$ cat src/rtl/gcd_lcm_stein.sv
// gcd_lcm_stein: handshaked GCD (binary/Stein reduction) with optional LCM
// (restoring division of A by the GCD, then one multiply by B).
// Optional feature macro: GCD_LCM_LCM_EN enables the DIV state, the a0/b0
// operand copies, the divider, the multiplier and the lcm_out port.
module gcd_lcm_stein #(
  parameter int unsigned DATAWIDTH = 8,
  localparam int unsigned CNTW = $clog2(DATAWIDTH + 1)
) (
  input  logic                   clk,
  input  logic                   rstn,
  input  logic                   in_valid,
  output logic                   in_ready,
  input  logic [DATAWIDTH-1:0]   A,
  input  logic [DATAWIDTH-1:0]   B,
  output logic                   out_valid,
  input  logic                   out_ready,
  output logic [DATAWIDTH-1:0]   gcd_out
`ifdef GCD_LCM_LCM_EN
  ,
  output logic [2*DATAWIDTH-1:0] lcm_out
`endif
);

  localparam int unsigned W = DATAWIDTH;

  typedef enum logic [2:0] {
    S_IDLE   = 3'd0,
    S_SHIFT  = 3'd1,
    S_REDUCE = 3'd2,
`ifdef GCD_LCM_LCM_EN
    S_DIV    = 3'd3,
`endif
    S_OUT    = 3'd4
  } state_t;

  state_t r_state;
  state_t w_next_state;

  logic [W-1:0]    r_a;
  logic [W-1:0]    r_b;
  logic [CNTW-1:0] r_k;
  logic [W-1:0]    r_gcd;
  logic            r_out_valid;
  logic            r_in_ready;

  logic w_accept;
  logic w_zero_op;

  assign w_accept  = in_valid && r_in_ready;
  assign w_zero_op = (A == '0) || (B == '0);

`ifdef GCD_LCM_LCM_EN
  logic [W-1:0]     r_a0;
  logic [W-1:0]     r_b0;
  logic [W-1:0]     r_g;
  logic [W:0]       r_rem;
  logic [W-1:0]     r_q;
  logic [CNTW-1:0]  r_cnt;
  logic [2*W-1:0]   r_lcm;

  logic [W+1:0]     w_shift;
  logic [W+1:0]     w_diff;
  logic             w_borrow;
  logic [W:0]       w_rem_nxt;
  logic [W-1:0]     w_q_nxt;
  logic [2*W-1:0]   w_prod;
  logic             w_div_last;

  // One restoring-division step: shift in the next dividend bit, trial-subtract g
  assign w_shift    = {r_rem, r_q[W-1]};
  assign w_diff     = w_shift - (W+2)'(r_g);
  assign w_borrow   = w_diff[W+1];
  assign w_rem_nxt  = w_borrow ? w_shift[W:0] : w_diff[W:0];
  assign w_q_nxt    = {r_q[W-2:0], ~w_borrow};
  assign w_prod     = (2*W)'(w_q_nxt) * (2*W)'(r_b0);
  assign w_div_last = (r_cnt == CNTW'(W - 1));

  assign lcm_out = r_lcm;
`endif

  assign in_ready  = r_in_ready;
  assign out_valid = r_out_valid;
  assign gcd_out   = r_gcd;

  // State register
  always_ff @(posedge clk or negedge rstn) begin
    if (!rstn) r_state <= S_IDLE;
    else       r_state <= w_next_state;
  end

  // Next-state logic
  always_comb begin
    w_next_state = r_state;
    case (r_state)
      S_IDLE: begin
        if (w_accept) w_next_state = w_zero_op ? S_OUT : S_SHIFT;
      end
      S_SHIFT: begin
        if (r_a[0] || r_b[0]) w_next_state = S_REDUCE;
      end
      S_REDUCE: begin
`ifdef GCD_LCM_LCM_EN
        if (r_a == r_b) w_next_state = S_DIV;
`else
        if (r_a == r_b) w_next_state = S_OUT;
`endif
      end
`ifdef GCD_LCM_LCM_EN
      S_DIV: begin
        if (w_div_last) w_next_state = S_OUT;
      end
`endif
      S_OUT: begin
        if (out_ready) w_next_state = S_IDLE;
      end
      default: w_next_state = S_IDLE;
    endcase
  end

  // Handshake flags track the state being entered
  always_ff @(posedge clk or negedge rstn) begin
    if (!rstn) begin
      r_in_ready  <= 1'b0;
      r_out_valid <= 1'b0;
    end else begin
      r_in_ready  <= (w_next_state == S_IDLE);
      r_out_valid <= (w_next_state == S_OUT);
    end
  end

  // Stein reduction datapath and result capture
  always_ff @(posedge clk or negedge rstn) begin
    if (!rstn) begin
      r_a   <= '0;
      r_b   <= '0;
      r_k   <= '0;
      r_gcd <= '0;
`ifdef GCD_LCM_LCM_EN
      r_a0  <= '0;
      r_b0  <= '0;
      r_g   <= '0;
      r_rem <= '0;
      r_q   <= '0;
      r_cnt <= '0;
      r_lcm <= '0;
`endif
    end else begin
      case (r_state)
        S_IDLE: begin
          if (w_accept) begin
            r_a <= A;
            r_b <= B;
            r_k <= '0;
`ifdef GCD_LCM_LCM_EN
            r_a0 <= A;
            r_b0 <= B;
`endif
            if (w_zero_op) begin
              r_gcd <= A | B;
`ifdef GCD_LCM_LCM_EN
              r_lcm <= '0;
`endif
            end
          end
        end
        S_SHIFT: begin
          if (!r_a[0] && !r_b[0]) begin
            r_a <= r_a >> 1;
            r_b <= r_b >> 1;
            r_k <= r_k + CNTW'(1);
          end
        end
        S_REDUCE: begin
          if (r_a == r_b) begin
`ifdef GCD_LCM_LCM_EN
            r_g   <= r_a << r_k;
            r_rem <= '0;
            r_q   <= r_a0;
            r_cnt <= '0;
`else
            r_gcd <= r_a << r_k;
`endif
          end else if (!r_a[0]) begin
            r_a <= r_a >> 1;
          end else if (!r_b[0]) begin
            r_b <= r_b >> 1;
          end else if (r_a > r_b) begin
            r_a <= (r_a - r_b) >> 1;
          end else begin
            r_b <= (r_b - r_a) >> 1;
          end
        end
`ifdef GCD_LCM_LCM_EN
        S_DIV: begin
          r_rem <= w_rem_nxt;
          r_q   <= w_q_nxt;
          r_cnt <= r_cnt + CNTW'(1);
          if (w_div_last) begin
            r_gcd <= r_g;
            r_lcm <= w_prod;
          end
        end
`endif
        default: ;
      endcase
    end
  end

endmodule

$ cat config.mk
export PLATFORM = asap7
export DESIGN_NAME = gcd_lcm_stein
export DESIGN_NICKNAME = d
export VERILOG_FILES = /design/src/rtl/gcd_lcm_stein.sv
export SDC_FILE = /design/constraint.sdc
export NUM_CORES = 1
export LEC_CHECK = 0
export BUFFER_PORTS_ARGS = -buffer_cell BUFx2_ASAP7_75t_R
export CELL_PAD_IN_SITES_DETAIL_PLACEMENT = 0
export CELL_PAD_IN_SITES_GLOBAL_PLACEMENT = 1
export CORE_ASPECT_RATIO = 1.75
export CORE_MARGIN = 1.2
export CORE_UTILIZATION = 52
export CORNER = WC
export DETAILED_ROUTE_END_ITERATION = 7
export PLACE_DENSITY_LB_ADDON = 0.1
export SYNTH_ARGS = -nofsm -noshare
export SYNTH_HDL_FRONTEND = slang
export SYNTH_SLANG_ARGS = --single-unit
$ cat constraint.sdc
# times in ps, capacitances in fF
create_clock -name clk -period 835 [get_ports clk]
set_input_delay 41.75 -clock clk [delete_from_list [all_inputs] [get_ports clk]]
set_output_delay 41.75 -clock clk [all_outputs]
set_load 3 [all_outputs]
# --- Word level (Yosys, flattened, before mapping) ---
# Cells that the tools add are included.
word_totals:
  elab_cells: 75
  regBits: 33
  out_inout_bits: 10
op_classes:
  reduce_logical: 19
  bitwise_logic: 1
  addsub: 3
  eq_ne: 14
  shift: 1
  n_mux: 27
  n_lt_le_gt_ge: 1
op_table:
  columns: ["operator", "count"]
  rows:
  - ["two-way mux 8 bit", 15]
  - ["one-hot mux 8 bit (3 select lines)", 2]
  - ["zero test 8 bit", 2]
  - ["one-hot mux 8 bit (2 select lines)", 1]
  - ["subtractor 8 bit", 2]
  - ["two-way mux 3 bit", 5]
  - ["inequality test 2 bit (second input constant)", 6]
  - ["one-hot mux 3 bit (4 select lines)", 1]
  - ["AND reduction 6 bit", 2]
  - ["inequality test 3 bit (second input constant)", 3]
  - ["equality test 8 bit", 1]
  - ["greater-than comparator 8 bit", 1]
  - ["two-way mux 4 bit", 2]
  - ["bitwise OR 8 bit", 1]
  - ["one-hot mux 4 bit (2 select lines)", 1]
  - ["AND reduction 4 bit", 2]
  - ["<< shifter 8 x 4 -> 8 bit", 1]
  - ["equality test 3 bit (second input constant)", 2]
  - ["zero test 3 bit", 2]
  - ["AND reduction 5 bit", 1]
  - ["adder 4 x 1 -> 4 bit (second input constant)", 1]
  - ["nonzero test 2 bit", 2]
  - ["equality test 3 x 1 -> 1 bit (second input constant)", 1]
  - ["equality test 3 x 2 -> 1 bit (second input constant)", 1]
  - ["other kinds (5)", 8]

# --- Logic depth before layout (Yosys ltp) ---
depth:
  depth_word: 6
  depth_mapped: 10
  ltp_nobuf: 8

# --- Worst setup path before layout ---
# No wires, ideal clock.
synth_path:
  path_type: "reg2reg"
  startpoint: "register r_b[3]"
  endpoint: "register r_a[1]"
  t_arrival_ps: 516.1
  t_required_ps: 800.8
  path_stages_with_launch: 9
  period_less_slack_ps: 550.3
  setup_time_ps: 34.2
  slack_ps: 284.7
  cell_sequence: "DFFASRHQNx1 -> XOR2x2 -> OR4x1 -> AND2x2 -> OA211x2 -> OA21x2 -> OAI21x1 -> BUFx2 -> OA21x2"
synth_between:
  elab_chain_cells: 3
  elab_cells_between_ends: 5
  classes_between: "order compare (1); eq/ne (3); reduce/logical (1)"
synth_rtl:
  columns: ["item", "line_no", "rtl"]
  rows:
  - ["start, declared", "40", "logic [W-1:0] r_b;"]
  - ["start signal, assigned", "169", "r_b <= r_b >> 1;"]
  - ["start signal, assigned", "186", "r_b <= r_b >> 1;"]
  - ["start signal, assigned", "190", "r_b <= (r_b - r_a) >> 1;"]
  - ["greater-than comparator 8 bit or equality test 8 bit (tied branches)", "187, 174", null]
  - ["inequality test 3 bit (no line) or inequality test 2 bit (tied branches)", null, null]
  - ["AND reduction 6 bit (no line) (*)", null, null]
  - ["end signal, assigned", "168", "r_a <= r_a >> 1;"]
  - ["end signal, assigned", "184", "r_a <= r_a >> 1;"]
  - ["end signal, assigned", "188", "r_a <= (r_a - r_b) >> 1;"]
  - ["end, declared", "39", "logic [W-1:0] r_a;"]
# Every way passes the cells marked *; elsewhere a longest branch is shown, timed or not.
# A chain may end at the register's enable or synchronous reset.

# --- Worst setup path after layout ---
layout_path:
  startpoint: "register r_a[0]"
  endpoint: "register r_a[5]"
layout_between:
  elab_chain_cells: 6
  elab_cells_between_ends: 15
  classes_between: "add/sub (1); order compare (1); eq/ne (5); mux (5); reduce/logical (3)"
layout_rtl:
  columns: ["item", "line_no", "rtl"]
  rows:
  - ["subtractor 8 bit", "188", null]
  - ["two-way mux 8 bit", "187", "end else if (r_a > r_b) begin"]
  - ["two-way mux 8 bit", "185", "end else if (!r_b[0]) begin"]
  - ["two-way mux 8 bit", "183", "end else if (!r_a[0]) begin"]
  - ["two-way mux 8 bit", "174", "if (r_a == r_b) begin"]
  - ["one-hot mux 8 bit (3 select lines)", "148", "case (r_state)"]
# Several ways; a longest one is shown, not always the timed one. The select of a mux whose other input is x is not followed.

==> flow_summary.yaml <==
status:
  status: "finished, final reports clean"
logic_synthesis:
  synth-seq-cells: 32
  ys_warn_count: 1
  syn_avg_cell_area_um2: 0.1271
  netlist-cell-type-count: 35
  syn_inst: 342
  ys.flop_type: "DFFASRHQNx1"
  synth_area_um2: 43.48
  async_reset_ff_share_pct: 100.0
  ys_seq_area_share_pct: 27.90
cells_and_area:
  drive_gt1_share_pct: 37.50
  n_antenna_cell: 0
  layout_common_cells: "41 x NAND2x1, 37 x INVx1, 34 x OA21x2, 33 x BUFx2"
  finalNetCount: 404
  mostFrequentLayoutCell: "NAND2x1"
  final_area_um2: 47.97
  synthToLayoutAreaGrowth_pct: 10.33
critical_path:
  critPathArrivalTime_ps: 674
  worstSetupEndpointType: "flop"
  rrSetupSlack_ps: 210
  critPathMaxFanout: 13
  critPathKind: "flop to flop"
  worstSetupStartpointType: "flop"
  worstPathRequired_ps: 883
floorplan:
  row_count: 44
  core_area_um2: 81.47
  die-area_um2: 135.0
  pin_count: 30
  dieWidth_um: 9.312
  floorplan.initialDensity_pct: 53.36
  die_height_um: 14.50
pwr:
  clkPwrFrac_pct: 6.3
  power.static_leakage_nw: 438.2
  p_sw_w: 0.0001738
  ir_drop_mv: 1.999
  p_per_area_mw_per_mm2: 8316
  pwr-share-comb_pct: 72.8
  sw_frac_of_total_pct: 43.58
  seq_power_share_pct: 20.9
  totalPowerFinal_w: 0.0003989
  internal_power_w: 0.0002246
clock_tree:
  clock-root-buffer: "BUFx4"
  clockBufferDepth: 2
  clock_sinks: 32
  clk_latency_ps: 81
  htreeDepth: 2
  cts_tree: "done"
  cts_resized: 0
  clk_pin_slew_worst_paths_ps: 34
  numCtsBuffers: 5
drt:
  ant_nets: 0
  first_pass_iters: 3
  routedWlPerCell_um: 2.233
  vias: 3327
  via_per_inst: 7.049
  drc_errors: 0
  drt_iter0_drc: 100
  drt_wl_total_mm: 1.054
timing:
  tightest_slew_ps: 222.1
  skew_ps: 7.996
  fin_setup_tns_ps: 0
  slew_violations: 0
  setup-violations-final: 0
  hold_violations: 0
  slew_headroom_pct: 30.61
  period_needed_ps: 625.3
  rsz0062_at_grt: "false"
  fmax_mhz: 1599
  period_share_pct: 74.89
hold_path:
  hold_path.class: "input port to async pin"
placement:
  dpl.hpwl_um: 851.2
  placement.io_buffers: 29
  placed_area_um2: 47.11
  globalplace.congestion: 0.5716
global_routing:
  grt_pass1_vias: 3142
  grt_start_max_net_pins: 33
  grt_usage_pct: 9.844
  grt_pass1_wl_mm: 1.642
  gr-total-overflow: 0
job:
  maxCapViolCount: 0
[logic make-up after synthesis]
group,synth area share (%)
fa+ha+maj,1.207
xor+xnor,8.954
compound gates,32.29
buf+inv,9.591
simple gates,19.95
other cells,0.1006
flops,27.90
[cell usage after synthesis, types with 2 or more instances]
cell type	n	area [um2]
OA21x2	34	3.470
DFFASRHQNx1	32	12.13
AO21x1	26	2.274
NOR2x1	3	0.2624
XOR2x2	5	0.8019
OAI21x1	4	0.4666
OR3x1	7	0.6124
AND2x2	12	1.050
AND4x1	6	0.6124
OR2x2	7	0.6124
AND3x1	9	0.7873
NAND2x1	41	3.587
AO32x1	8	0.9331
XOR2x1	3	0.5249
AOI21x1	8	0.9331
AOI22x1	2	0.2916
AO222x2	8	1.400
OR4x1	9	0.9185
OA211x2	12	1.400
MAJx2	4	0.5249
BUFx2	19	1.385
AO31x2	2	0.4666
AO22x1	2	0.2624
AO221x1	8	1.166
BUFx3	2	0.1750
INVx1	37	1.618
OA22x2	4	0.5832
BUFx6f	6	0.8748
XNOR2x2	16	2.566
[power groups by stage]
stage / clock network (W) / logic (W) / registers [W]
floorplan: 0 / 0.000285 / 0.0000639
global placement: 0 / 0.000287 / 0.0000835
detailed placement: 0 / 0.000287 / 0.0000841
CTS: 0.0000253 / 0.000288 / 0.0000832
global route: 0.0000264 / 0.000302 / 0.0000850
finish: 0.0000251 / 0.000291 / 0.0000832
[layout make-up]
cell class / instances / area [um2]
inverters: 37 / 1.618
fillers: 481 / 33.50
well taps: 88 / 2.566
repair buffers: 32 / 2.333
flip-flops and latches: 32 / 12.13
tie cells: 32 / 1.400
multi-input cells: 244 / 27.13
clock buffers: 7 / 0.7873
[timing repair]
| action | in CTS | in global routing |
|---|---|---|
| hold buffers | 1 | 0 |
| hold endpoints to repair | 1 | 0 |
| setup buffers | 0 | 0 |
[registers in the layout (all words and copies together) (netlist names)]
| signal | flops |
|---|---|
| out_valid | 1 |
| r_state | 2 |
| r_b | 8 |
| in_ready | 1 |
| r_k | 4 |
| r_a | 8 |
| gcd_out | 8 |
[worst max-delay path, stage by stage (launching register included)]
cell and delay, ps:
DFFASRHQNx1 153, INVx1 77, OA21x2 57, OA31x2 42, OA211x2 58, OA21x2 54
OAI21x1 85, OA21x2 64
[metal layers]
metal / up-vias / track usage, % / routed length, um
M3: 160 / 23.60 / 610
M5: 0 / 3.075 / 33
M6: 0 / 0 / 0
M1: 1261 / - / -
M4: 23 / 1.986 / 72
M7: - / 0 / 0
M2: 1883 / 18.39 / 337
[through the flow]
stage | hold slack, ps | instances | setup WS [ps] | utilization [%]
after floorplan | 13.50 | 373 | 284.7 | -
after global placement | 82.63 | 464 | 230.7 | 57.82
after detailed placement | 83.38 | 464 | 221.6 | 57.82
after CTS | 1.349 | 472 | 213.5 | 58.88
after global routing | 5.487 | 472 | 189.8 | 58.88
final | 0.5959 | 472 | 209.7 | 58.88
[path summary, 6_finish.rpt]
check                             end  startpoint  cells past startpoint
min in group clk               r_b[7]        B[7]                      3
setup / recovery               r_a[5]      r_a[0]                      7
hold / removal                 r_b[1]        rstn                      1
hold reg to reg            gcd_out[4]  gcd_out[4]                      1
max in group asynchronous      r_a[7]        rstn                      1
setup reg to reg               r_a[5]      r_a[0]                      7
No activity file was read; power rests on OpenSTA's default activity.
